### src/rtl/midi_pkg.sv
// Shared types and constants for the MIDI receiver: UART and parser state
// encodings, status-nibble constants and two small helpers.
package midi_pkg;

  typedef enum logic [1:0] {
    IDLE,
    START,
    DATA,
    STOP
  } uart_state_e;

  typedef enum logic [1:0] {
    P_IDLE,
    P_DATA1,
    P_DATA2
  } parser_state_e;

  localparam logic [3:0] STATUS_NOTE_OFF       = 4'h8;
  localparam logic [3:0] STATUS_NOTE_ON        = 4'h9;
  localparam logic [3:0] STATUS_PROG_CHANGE    = 4'hC;
  localparam logic [3:0] STATUS_CHAN_PRESSURE  = 4'hD;
  localparam logic [3:0] STATUS_SYSTEM         = 4'hF;
  localparam logic [7:0] RT_MIN                = 8'hF8;

  // Program Change and Channel Pressure carry a single data byte.
  function automatic logic is_one_data_msg(input logic [7:0] status);
    return (status[7:4] == STATUS_PROG_CHANGE) || (status[7:4] == STATUS_CHAN_PRESSURE);
  endfunction

  // Stretch 7-bit velocity to 8 bits so 127 maps to full scale 0xFF.
  function automatic logic [7:0] vel_to_amp(input logic [6:0] vel);
    return {vel, vel[6]};
  endfunction

endpackage

### src/rtl/midi_rx_parser_if.sv
// Received-byte stream from the UART deserializer to the MIDI parser:
// one-cycle byte strobe with its data, plus a one-cycle framing-error pulse.
interface midi_rx_parser_if;

  logic [7:0] data;
  logic       strobe;
  logic       frame_err;

  modport master (output data, output strobe, output frame_err);
  modport slave  (input  data, input  strobe, input  frame_err);

endinterface

### src/rtl/midi_uart_rx.sv
// 8N1 UART deserializer for the MIDI line: 2-flop synchronizer, start-bit
// glitch rejection at half a bit, centre sampling, byte strobe / frame error.
module midi_uart_rx
  import midi_pkg::*;
#(
  parameter int CLK_FREQ_HZ = 100000000,
  parameter int BAUD        = 31250
) (
  input  logic           clk,
  input  logic           rst_n,
  input  logic           midi_rx_i,
  midi_rx_parser_if.master rx_bus
);

  localparam int DIV   = CLK_FREQ_HZ / BAUD;
  localparam int HALF  = DIV / 2;
  localparam int CNT_W = $clog2(DIV + 1);
  localparam logic [CNT_W-1:0] LAST_BIT  = CNT_W'(DIV - 1);
  localparam logic [CNT_W-1:0] LAST_HALF = CNT_W'(HALF - 1);

  logic [1:0]       sync_q;
  logic             rx_prev_q;
  logic             rx_s;

  uart_state_e      state_q, state_d;
  logic [CNT_W-1:0] cnt_q, cnt_d;
  logic [2:0]       bit_q, bit_d;
  logic [7:0]       shift_q, shift_d;
  logic [7:0]       data_q, data_d;
  logic             strobe_q, strobe_d;
  logic             ferr_q, ferr_d;

  assign rx_s = sync_q[1];

  // Synchronizer resets to the idle (high) line level so reset release never
  // looks like a start bit on its own.
  // NOTE: every flop is written with <= so all registers update together on the edge.
  always_ff @(posedge clk or negedge rst_n) begin
    if (!rst_n) begin
      sync_q    <= 2'b11;
      rx_prev_q <= 1'b1;
    end else begin
      sync_q    <= {sync_q[0], midi_rx_i};
      rx_prev_q <= rx_s;
    end
  end

  always_ff @(posedge clk or negedge rst_n) begin
    if (!rst_n) begin
      state_q  <= IDLE;
      cnt_q    <= '0;
      bit_q    <= '0;
      shift_q  <= '0;
      data_q   <= '0;
      strobe_q <= 1'b0;
      ferr_q   <= 1'b0;
    end else begin
      state_q  <= state_d;
      cnt_q    <= cnt_d;
      bit_q    <= bit_d;
      shift_q  <= shift_d;
      data_q   <= data_d;
      strobe_q <= strobe_d;
      ferr_q   <= ferr_d;
    end
  end

  always_comb begin
    // NOTE: defaults first so no path through the case leaves a signal unassigned (no latches).
    state_d  = state_q;
    cnt_d    = cnt_q;
    bit_d    = bit_q;
    shift_d  = shift_q;
    data_d   = data_q;
    strobe_d = 1'b0;
    ferr_d   = 1'b0;

    case (state_q)
      IDLE: begin
        cnt_d = '0;
        if (rx_prev_q && !rx_s) state_d = START;
      end
      START: begin
        if (cnt_q == LAST_HALF) begin
          cnt_d   = '0;
          bit_d   = '0;
          // Line back high at mid start bit: a glitch, not a frame.
          state_d = rx_s ? IDLE : DATA;
        end else begin
          cnt_d = cnt_q + 1'b1;
        end
      end
      DATA: begin
        if (cnt_q == LAST_BIT) begin
          cnt_d   = '0;
          shift_d = {rx_s, shift_q[7:1]};
          if (bit_q == 3'd7) state_d = STOP;
          else               bit_d   = bit_q + 3'd1;
        end else begin
          cnt_d = cnt_q + 1'b1;
        end
      end
      STOP: begin
        if (cnt_q == LAST_BIT) begin
          cnt_d   = '0;
          state_d = IDLE;
          if (rx_s) begin
            strobe_d = 1'b1;
            data_d   = shift_q;
          end else begin
            ferr_d = 1'b1;
          end
        end else begin
          cnt_d = cnt_q + 1'b1;
        end
      end
      default: state_d = IDLE;
    endcase
  end

  assign rx_bus.data      = data_q;
  assign rx_bus.strobe    = strobe_q;
  assign rx_bus.frame_err = ferr_q;

endmodule

### src/rtl/midi_rx_parser.sv
// MIDI receiver: UART front end plus a Note On/Off parser that tracks one held
// note. Define MIDI_RUNNING_STATUS_EN to keep the status byte between messages.
module midi_rx_parser
  import midi_pkg::*;
#(
  parameter int CLK_FREQ_HZ = 100000000,
  parameter int BAUD        = 31250
) (
  input  logic       clk,
  input  logic       rst_n,
  input  logic       midi_rx,
  input  logic [3:0] channel,
  output logic [7:0] midi_data,
  output logic       midi_valid,
  output logic [7:0] amplitude,
  output logic       frame_err
);

`ifdef MIDI_RUNNING_STATUS_EN
  localparam bit KEEP_STATUS = 1'b1;
`else
  localparam bit KEEP_STATUS = 1'b0;
`endif

  midi_rx_parser_if bus ();

  midi_uart_rx #(
    .CLK_FREQ_HZ (CLK_FREQ_HZ),
    .BAUD        (BAUD)
  ) u_uart (
    .clk       (clk),
    .rst_n     (rst_n),
    .midi_rx_i (midi_rx),
    .rx_bus    (bus)
  );

  parser_state_e pstate_q, pstate_d;
  logic [7:0]    status_q, status_d;
  logic [7:0]    note_q, note_d;
  logic [7:0]    data_q, data_d;
  logic [7:0]    amp_q, amp_d;
  logic          valid_q, valid_d;
  logic          msg_done;
  logic          chan_match;

  always_ff @(posedge clk or negedge rst_n) begin
    if (!rst_n) begin
      pstate_q <= P_IDLE;
      status_q <= '0;
      note_q   <= '0;
      data_q   <= '0;
      amp_q    <= '0;
      valid_q  <= 1'b0;
    end else begin
      pstate_q <= pstate_d;
      status_q <= status_d;
      note_q   <= note_d;
      data_q   <= data_d;
      amp_q    <= amp_d;
      valid_q  <= valid_d;
    end
  end

  // Channel is compared live, so a mid-message change applies at completion.
  assign chan_match = (status_q[3:0] == channel);

  always_comb begin
    pstate_d = pstate_q;
    status_d = status_q;
    note_d   = note_q;
    data_d   = data_q;
    amp_d    = amp_q;
    valid_d  = valid_q;
    msg_done = 1'b0;

    if (bus.frame_err) begin
      pstate_d = P_IDLE;
      status_d = '0;
    end else if (bus.strobe && (bus.data < RT_MIN)) begin
      if (bus.data[7:4] == STATUS_SYSTEM) begin
        pstate_d = P_IDLE;
        status_d = '0;
      end else if (bus.data[7]) begin
        pstate_d = P_DATA1;
        status_d = bus.data;
      end else begin
        case (pstate_q)
          P_DATA1: begin
            note_d = bus.data;
            if (is_one_data_msg(status_q)) msg_done = 1'b1;
            else                           pstate_d = P_DATA2;
          end
          P_DATA2: begin
            msg_done = 1'b1;
            if ((status_q[7:4] == STATUS_NOTE_ON) && chan_match && (bus.data != 8'h00)) begin
              data_d  = note_q;
              amp_d   = vel_to_amp(bus.data[6:0]);
              valid_d = 1'b1;
            end else if (chan_match && (note_q == data_q) &&
                         ((status_q[7:4] == STATUS_NOTE_OFF) || (status_q[7:4] == STATUS_NOTE_ON))) begin
              // Note Off, or Note On with velocity 0, for the held note.
              valid_d = 1'b0;
            end
          end
          default: ;
        endcase
      end
    end

    if (msg_done) begin
      if (KEEP_STATUS) begin
        pstate_d = P_DATA1;
      end else begin
        pstate_d = P_IDLE;
        status_d = '0;
      end
    end
  end

  assign midi_data  = data_q;
  assign amplitude  = amp_q;
  assign midi_valid = valid_q;
  assign frame_err  = bus.frame_err;

endmodule

### config.mk
export PLATFORM = asap7
export DESIGN_NAME = midi_rx_parser
export DESIGN_NICKNAME = d
export VERILOG_FILES = /design/src/rtl/midi_pkg.sv /design/src/rtl/midi_rx_parser_if.sv /design/src/rtl/midi_uart_rx.sv /design/src/rtl/midi_rx_parser.sv
export SDC_FILE = /design/constraint.sdc
export NUM_CORES = 1
export LEC_CHECK = 0
export ABC_AREA = 1
export BUFFER_PORTS_ARGS = -buffer_cell BUFx4_ASAP7_75t_R
export CORE_MARGIN = 1
export CORE_UTILIZATION = 35
export CORNER = WC
export DETAILED_ROUTE_END_ITERATION = 8
export PLACE_DENSITY_LB_ADDON = 0.1
export SETUP_SLACK_MARGIN = 40.0
export SYNTH_ARGS = -nofsm -noshare
export SYNTH_HDL_FRONTEND = slang
export SYNTH_SLANG_ARGS = --single-unit
### constraint.sdc
# times in ps, capacitances in fF
create_clock -name clk -period 440 [get_ports clk]
set_clock_uncertainty 20 [all_clocks]
set_input_delay 88 -clock clk [delete_from_list [all_inputs] [get_ports clk]]
set_output_delay 88 -clock clk [all_outputs]
set_load 2 [all_outputs]
==> impl_results.md, run 1 <==
* Required @ worst endpoint at 480 ps
* Starting Density at 35.9%
* Status: finished clean
* Tmin final at 399 ps
* Drt pass-1 iters at 3
* Layout Cells excl Fill at 619
* Placed insts at 577
* # fillers at 835
* Root Driver: BUFx4
* Routed len/inst at 1.60 µm
* Final Hold Fails at 0
* IO Port Bufs at 23
* Die H at 14.7 µm
* DR iter-0 viols at 71
* Gr usage total at 6.04%
* Final HPWL DP at 725 µm
* Die Width at 14.7 µm
* RSZ-0062 raised after global routing: yes
* Overflow after GRT at 0
* Multi-input logic area at 26.0 µm²
* DRC at 0
* Vias per inst at 5.75
* Antenna fix cells at 0
* Fin nets at 532
* Fin. max-slew vios at 0
* Pre-CTS setup slack at 18.0 ps
* Slew headroom at 44.9%
* Core area at 156 µm²
* H-tree depth at 3
* DRT Wirelength at 990 µm
* Design Area, Final at 70.1 µm²
* Worst setup margin at 40.7 ps
* DIE AREA at 215 µm²
* Worst-Margin Slew at 176 ps
* M2 WL at 429 µm
* Top cells by area in the synthesized netlist: DFFASRHQNx1 47%, OAI21x1 11%, NOR2x1 6.2%
* Top-Level Pins at 25
* Final period util at 90.8%
* Syn. warnings at 1
* Netlist cell types at 37
* Via Count at 3561
* Most frequent cells in the layout: 70 x DFFASRHQNx1, 70 x TIEHIx1, 53 x OAI21x1
* Fmax at 2500 MHz
* Power density over cell area at 3860 mW/mm²
* Worst Hold Class: input port to asynchronous set/reset pin
* CP max FO at 7
* Leakage Power at 775 nW
* Pin count of the biggest net entering global routing at 47
* Synthesized flop and latch total at 70
* Fraction of layout cells with a size suffix above 1 at 29.2%
* CTS Buffer Depth at 2
* Register area at 26.5 µm²
* Row count at 46
* Worst setup EP type: flop
* Max_cap viols at 0
* Share of the synthesized area in the top cell type at 47.4%
* Worst skew pair latency at 91 ps
* Startpoint types: flop
* Yosys top cell by area: DFFASRHQNx1
* Dpl cell area at 65.3 µm²
* Worst VDD drop at 1.43 mV
* M3 WL at 488 µm
* CTS Sinks at 70
* Power, Total at 0.271 mW
* Global-route wire length before repair at 1640 µm
* Critical path arrival at 439 ps
* CTS buffer count at 9
* Total Neg Setup Slack at 0 ps
* Sequential share of the synthesized area at 47.4%
* GPL Wtd Cong at 0.553
* Routed Antenna Nets at 0
* CTS tree: done
* Vias in the first global route at 3372
* Area Overhead vs Synth at 25.1%
* Synthesized area at 56.0 µm²
* Setup violations, final at 0
* Mean post-synth cell area at 0.150 µm²
* Critical path class: flop to flop
* Synth Instances at 374
* Reg clk slew, reported paths at 33 ps
* WL M4 at 50 µm
## power breakdown
group / switching [mW] / internal, mW
Sequential: 0.00491 / 0.0949
Clock: 0.0482 / 0.0474
Combinational: 0.0445 / 0.0300
## routing by layer
metal / share of wire, % / global-route usage, % / up-vias
M7: 0 / 0 / -
M5: 2.1 / 2.13 / 0
M2: 43 / 14.4 / 2030
M3: 49 / 11.6 / 101
M4: 5.1 / 1.49 / 17
M1: - / - / 1413
M6: 0 / 0 / 0
## stage by stage
stage	utilization [%]	hold slack, ps
CTS	43.9	7.69
finish	44.9	9.25
global route	44.9	3.70
global placement	41.8	48.0
floorplan	-	25.2
detailed placement	41.8	48.8
## registers in the layout, indices dropped and copies added, names as in the netlist
| register | flops |
|---|---|
| u_uart.rx_prev_q | 1 |
| pstate_q | 2 |
| u_uart.state_q | 2 |
| u_uart.shift_q | 8 |
| note_q | 7 |
| u_uart.rx_bus.strobe | 1 |
| status_q | 8 |
| u_uart.rx_bus.frame_err | 1 |
| u_uart.cnt_q | 12 |
| u_uart.sync_q | 2 |
| midi_valid | 1 |
| u_uart.bit_q | 3 |
| u_uart.rx_bus.data | 8 |
| midi_data | 7 |
| amplitude | 7 |
## cells in the mapped netlist (all sizes together)
cell       count
OR3            3
NOR3           5
DFFASRHQN     70
OA21           1
TIELO          1
OR2            1
OA22           1
XNOR2          6
AND2           8
AND4           5
AOI211         1
BUF           11
AOI21         14
NOR2          46
NAND3          9
AO21          29
OAI21         53
INV           64
TIEHI          1
NAND2         26
OR4            1
AND3          11
XOR2           7
## final cells by class
| type | count | area share, % |
|---|---|---|
| clock inverter | 1 | 0.104 |
| sequential | 70 | 37.9 |
| multi-input combinational | 228 | 37.1 |
| tap | 92 | 3.83 |
| inverter | 64 | 4.37 |
| clock buffer | 12 | 2.06 |
| tie | 71 | 4.43 |
| timing repair buffer | 81 | 10.3 |
## worst max-delay path: stages, from the launching register on
cell and delay [ps]:
DFFASRHQNx1 105, NOR2x2 40, NAND3x2 53, NOR3x1 52
INVx2 25, BUFx4f 38, AO21x1 32
## logic make-up (layout without fill, tap and decap cells)
group / count (synthesis) / in the layout / share of synthesized area (%)
flip-flops: 70 / 70 / 47.4
AND/OR/NAND/NOR: 115 / 116 / 21.9
other: 2 / 71 / 0.156
XOR/XNOR: 13 / 13 / 3.72
AO/OA/AOI/OAI: 99 / 99 / 19.3
buffers and inverters: 75 / 158 / 7.57
## timing repair
action                                  4_1_cts  5_1_grt
hold buffers                                  1        0
setup buffers                                17       10
gates cloned                                  0        1
endpoints found under the hold margin         1        0
endpoints found under the setup margin       39       50
resized for setup                             6       16
pin swaps                                     4       11
## worst paths after layout
kind                                          end  slack [ps]              from  cells after the start
worst max-delay path            u_uart.shift_q[6]          41   u_uart.cnt_q[2]                      6
worst min-delay path              u_uart.bit_q[1]           9             rst_n                      1
worst max register to register  u_uart.shift_q[6]          41   u_uart.cnt_q[2]                      6
worst min register to register   u_uart.sync_q[1]          49  u_uart.sync_q[0]                      1
max in group asynchronous             pstate_q[0]         268             rst_n                      2
min in group clk                 u_uart.sync_q[0]          13           midi_rx                      2
(Power assumes the default switching activity.)
==> inputs of run 2 (changes only) <==
HOLD_SLACK_MARGIN = 15.0   (was not set)
PLACE_DENSITY_LB_ADDON = not set   (was 0.1)
==> impl_results.md, run 2 (synthesis results as in run 1) <==
* Status: finished clean
* Tmin final at 396 ps (-3.47 ps)
* # fillers at 787 (-5.7%)
* Core area at 156 µm² (unchanged)
* Vias per inst at 5.65 (-1.8%)
* Top reg by flops: u_uart.cnt_q
* Setup violations, final at 0 (unchanged)
* GR peak layer: M2
* GPL Wtd Cong at 0.529 (-4.3%)
* Worst setup margin at 44.1 ps (+3.47 ps)
* Startpoint types: flop
* Global-route wire length before repair at 1600 µm (-2.1%)
* Routed len/inst at 1.53 µm (-4.4%)
* CTS Sinks at 70 (unchanged)
* DR iter-0 viols at 94 (+32%)
* Critical path arrival at 288 ps (-151 ps)
* Worst Hold Class: input port to asynchronous set/reset pin
* Starting Density at 35.9% (unchanged)
* Total Neg Setup Slack at 0 ps (unchanged)
* CTS Buffer Depth at 2 (unchanged)
* CTS tree: done
* Reg clk slew, reported paths at 34 ps (about the same)
* Fraction of layout cells with a size suffix above 1 at 29.1% (-0.17 points)
* Final Hold Fails at 0 (unchanged)
* Reg-to-reg startpoint: u_uart.cnt_q[11]
* Area Overhead vs Synth at 24.9%
* Worst setup EP type: output pin
* Fin nets at 533 (+0.19%)
* Die Width at 14.7 µm (unchanged)
* Overflow after GRT at 0 (unchanged)
* Slew headroom at 55.1% (+10 points)
* Power density over cell area at 3980 mW/mm² (+3.1%)
* Worst VDD drop at 1.68 mV (+18%)
* Fmax at 2530 MHz (+0.88%)
* Worst-Margin Slew at 144 ps (-32.7 ps)
* H-tree depth at 3 (unchanged)
* Dpl cell area at 65.4 µm² (about the same)
* Row count at 46 (unchanged)
* Pre-CTS setup slack at 15.6 ps (-2.38 ps)
* Critical path class: flop to output pin
* R2r setup slk at 46 ps (+5 ps)
* Slowest-stage cell, CP: DFFASRHQNx1
* CTS buffer count at 9 (unchanged)
* Design Area, Final at 70.0 µm² (-0.17%)
* RSZ-0062 raised after global routing: yes
* DRT Wirelength at 951 µm (-3.9%)
* Root Driver: BUFx4
* Max_cap viols at 0 (unchanged)
* Fin. max-slew vios at 0 (unchanged)
* DIE AREA at 215 µm² (unchanged)
* Gr usage total at 5.84% (-0.19 points)
* Largest register FFs at 12 (unchanged)
* Antenna fix cells at 0 (unchanged)
* M2 Usage GRT at 13.5% (-0.94 points)
* Final period util at 90.0% (-0.79 points)
* M3 Usage GRT at 11.7% (+0.11 points)
* CP max FO at 3 (-4)
* GR Util M4 at 1.56% (+0.074 points)
* Top-Level Pins at 25 (unchanged)
* Vias in the first global route at 3355 (-0.50%)
* Routed Antenna Nets at 0 (unchanged)
* IO Port Bufs at 23 (unchanged)
* Pin count of the biggest net entering global routing at 37 (-21%)
* Die H at 14.7 µm (unchanged)
* Required @ worst endpoint at 332 ps (-148 ps)
* Final HPWL DP at 697 µm (-3.8%)
* Worst reg2reg endpoint: u_uart.cnt_q[10]
* Fin Hold WS at 19.5 ps (+10.2 ps)
* Leakage Power at 770 nW (-0.70%)
* CP Cell Sequence: BUFx3, INVx2, BUFx4
* Final core occ at 44.8% (-0.075 points)
* Worst skew pair latency at 91 ps (about the same)
* Drt pass-1 iters at 3 (unchanged)
* Worst-case reg-to-reg path depth at 8 (+2)
* Critical Path Max Stage Delay at 97 ps (-8 ps)
* Via Count at 3513 (-1.3%)
* DRC at 0 (unchanged)
* Most frequent cells in the layout: 70 x DFFASRHQNx1, 70 x TIEHIx1, 53 x OAI21x1
## run 2: metrics by stage
stage          cells  power (mW)
2_1_floorplan    443       0.154
3_3_place_gp     578       0.170
3_5_place_dp     578       0.170
5_1_grt          622       0.290
6_report         622       0.279
4_1_cts          608       0.278
## run 2: worst max-delay path, delay by kind of cell, from the launching register on
kind | cells | cell delay (ps)
buffers and inverters | 3 | 101
DFF | 1 | 97
## run 2: what timing repair did
| item | 4_1_cts | 5_1_grt |
|---|---|---|
| cloned | 0 | 1 |
| pin swaps | 7 | 9 |
| hold endpoints to repair | 32 | 0 |
| hold buffers | 3 | 0 |
| resized for setup | 5 | 13 |
| endpoints found under the setup margin | 40 | 44 |
| setup buffers | 12 | 13 |
## run 2: power breakdown
group | internal (mW) | switching, mW
Sequential | 0.0948 | 0.00608
Clock | 0.0516 | 0.0515
Combinational | 0.0297 | 0.0441
Total | 0.176 | 0.102
## run 2: metal layers
layer  share of wire (%)  wire, µm
M4                   5.4        51
M3                    50       473
M5                   1.9        18
M2                    43       408
M6                     0         0
M7                     0         0
## run 2: area by class of cell
class / instances / area (µm²) / area share, %
sequential: 70 / 26.5 / 37.9
multi-input combinational: 228 / 25.7 / 36.8
timing repair buffer: 82 / 7.14 / 10.2
tie: 71 / 3.11 / 4.44
inverter: 64 / 3.05 / 4.35
tap: 92 / 2.68 / 3.83
clock buffer: 13 / 1.55 / 2.21
clock inverter: 2 / 0.175 / 0.250
## run 2: worst max path at each step
| stage | from | endpoint | slack (ps) | cells after the start |
|---|---|---|---|---|
| floorplan | u_uart.cnt_q[7] | u_uart.rx_bus.data[4] | 28 | 8 |
| global placement | u_uart.cnt_q[1] | u_uart.bit_q[1] | 22 | 7 |
| detailed placement | u_uart.cnt_q[1] | u_uart.bit_q[1] | 16 | 7 |
| CTS | u_uart.rx_bus.frame_err | frame_err | 34 | 3 |
| global route | u_uart.cnt_q[2] | u_uart.cnt_q[9] | 28 | 6 |
| finish | u_uart.rx_bus.frame_err | frame_err | 44 | 3 |
==> inputs of run 3 (changes only) <==
clock period = 460 ps   (was 440 ps; I/O delays follow)
==> impl_results.md, run 3 (synthesis results as in run 1) <==
* Status: finished clean
* Largest register FFs at 12 (unchanged)
* Root Driver: BUFx4
* CP Cell Sequence: NOR2x2, NAND3x2, BUFx6f, OAI21x1, NAND2x2, INVx3, AOI21x1
* Required @ worst endpoint at 499 ps (+167 ps)
* M2 WL at 384 µm (-5.9%)
* Most frequent cells in the layout: 70 x DFFASRHQNx1, 70 x TIEHIx1, 55 x INVx1
* Top reg by flops: u_uart.cnt_q
* Cell depth of the worst setup path at 7 (+4)
* Critical Path Max Stage Delay at 105 ps (+8 ps)
* IO Port Bufs at 23 (unchanged)
* CTS Buffer Depth at 2 (unchanged)
* Worst Hold Class: input port to asynchronous set/reset pin
* CTS tree: done
* Via Count at 3515 (+0.057%)
* CTS buffer count at 9 (unchanged)
* M3 WL at 477 µm (+0.85%)
* Global-route wire length before repair at 1580 µm (-1.2%)
* GPL Wtd Cong at 0.525 (-0.76%)
* Antenna fix cells at 0 (unchanged)
* Worst-case reg-to-reg path depth at 7 (-1)
* Core area at 156 µm² (unchanged)
* Drt pass-1 iters at 2 (-1)
* Top-Level Pins at 25 (unchanged)
* Reg clk slew, reported paths at 34 ps (about the same)
* DRC at 0 (unchanged)
* Fin. max-slew vios at 0 (unchanged)
* Dpl cell area at 64.3 µm² (-1.7%)
* Leakage Power at 721 nW (-6.4%)
* RSZ-0062 raised after global routing: yes
* DIE AREA at 215 µm² (unchanged)
* Fraction of layout cells with a size suffix above 1 at 25.5% (-3.5 points)
* Setup violations, final at 0 (unchanged)
* Worst VDD drop at 1.41 mV (-16%)
* Fin nets at 515 (-3.4%)
* Final period util at 89.5%
* Area Overhead vs Synth at 21.6%
* Overflow after GRT at 0 (unchanged)
* Slew headroom at 42.4% (-13 points)
* DR top layer: M5
* Tmin final at 412 ps
* Worst setup EP type: flop
* Crit path buffers/inverters at 2 (-1)
* Gr usage total at 5.77% (-0.079 points)
* Row count at 46 (unchanged)
* CP max FO at 8 (+5)
* Design Area, Final at 68.1 µm² (-2.7%)
* Worst skew pair latency at 92 ps (about the same)
* CTS Sinks at 70 (unchanged)
* Fmax at 2430 MHz
* Final Hold Fails at 0 (unchanged)
* Die H at 14.7 µm (unchanged)
* Power density over cell area at 3870 mW/mm² (-2.7%)
* Routed len/inst at 1.55 µm (+1.1%)
* Vias in the first global route at 3329 (-0.77%)
* WL M4 at 55 µm (+7.8%)
* Slowest-stage cell, CP: DFFASRHQNx1
* Max_cap viols at 0 (unchanged)
* Critical path class: flop to flop
* Cell family with most CP delay: simple AND/OR/NAND/NOR gates
* Pin count of the biggest net entering global routing at 46 (+24%)
* Starting Density at 35.9% (unchanged)
* Routed Antenna Nets at 0 (unchanged)
* Total Neg Setup Slack at 0 ps (unchanged)
* Startpoint types: flop
* Final HPWL DP at 701 µm (+0.59%)
* Die Width at 14.7 µm (unchanged)
* H-tree depth at 3 (unchanged)
* Critical path arrival at 451 ps (+163 ps)
* Vias per inst at 5.81 (+2.9%)
* DR iter-0 viols at 77 (-18%)
* DRT Wirelength at 935 µm (-1.7%)
* Worst-Margin Slew at 184 ps (+40.8 ps)
## run 3: changes by cell type in the layout (fill, tap and decap cells not counted), moves of 2 or more
cell,change
BUFx2,-10
BUFx3,-4
INVx1,+4
INVx2,-4
BUFx6f,-2
BUFx8,+2
NOR2x1,+2
NOR2x2,-2
## run 3: path summary, 6_finish.rpt
check                      slack (ps)        startpoint                    to
min reg2reg                        48  u_uart.sync_q[0]      u_uart.sync_q[1]
max reg2reg                        48   u_uart.cnt_q[0]       u_uart.cnt_q[9]
min in group clk                   42           midi_rx      u_uart.sync_q[0]
min                                30             rst_n          amplitude[3]
max in group asynchronous         256             rst_n  u_uart.rx_bus.strobe
max                                48   u_uart.cnt_q[0]       u_uart.cnt_q[9]
## run 3: power breakdown
| part | switching, mW | internal [mW] | leakage (nW) |
|---|---|---|---|
| Combinational | 0.0403 | 0.0246 | 558 |
| Clock | 0.0483 | 0.0534 | 31.5 |
| Sequential | 0.00574 | 0.0907 | 131 |
## run 3: layout make-up
cell class / count / area, µm²
clock buffers: 14 / 1.69
well taps: 92 / 2.68
flip-flops and latches: 70 / 26.5
repair buffers: 65 / 5.66
tie cells: 71 / 3.11
clock inverters: 2 / 0.160
multi-input cells: 227 / 25.3
inverters: 64 / 2.99
fillers: 773 / 88.2
## run 3: through the flow
step	setup WS [ps]	std cells	hold slack [ps]	util, %	power, mW
final	48.4	605	30.1	43.6	0.264
after detailed placement	17.4	566	48.7	41.1	0.159
after global placement	29.7	566	49.0	41.1	0.158
after CTS	42.0	597	31.9	43.1	0.265
after floorplan	41.4	443	29.2	-	0.147
after global routing	30.7	605	30.9	43.6	0.274
## run 3: worst register-to-register path, stage by stage (launching register included)
cell         delay (ps)
DFFASRHQNx1         105
NOR2x2               39
NAND3x2              44
BUFx6f               40
OAI21x1              29
NAND2x2              47
INVx3                32
AOI21x1              23
## run 3: timing repair
| item | CTS | global route |
|---|---|---|
| gates resized for setup | 1 | 2 |
| hold endpoints to repair | 36 | 0 |
| pin swaps | 2 | 5 |
| setup buffers | 12 | 8 |
| endpoints found under the setup margin | 26 | 21 |
| cloned | 0 | 0 |
| hold buffers | 3 | 0 |
## run 3: routing by layer
metal	up-vias	GRT usage (%)
M3	108	11.5
M5	0	1.88
M7	-	0
M4	18	1.69
M1	1382	-
M6	0	0
M2	2007	13.1
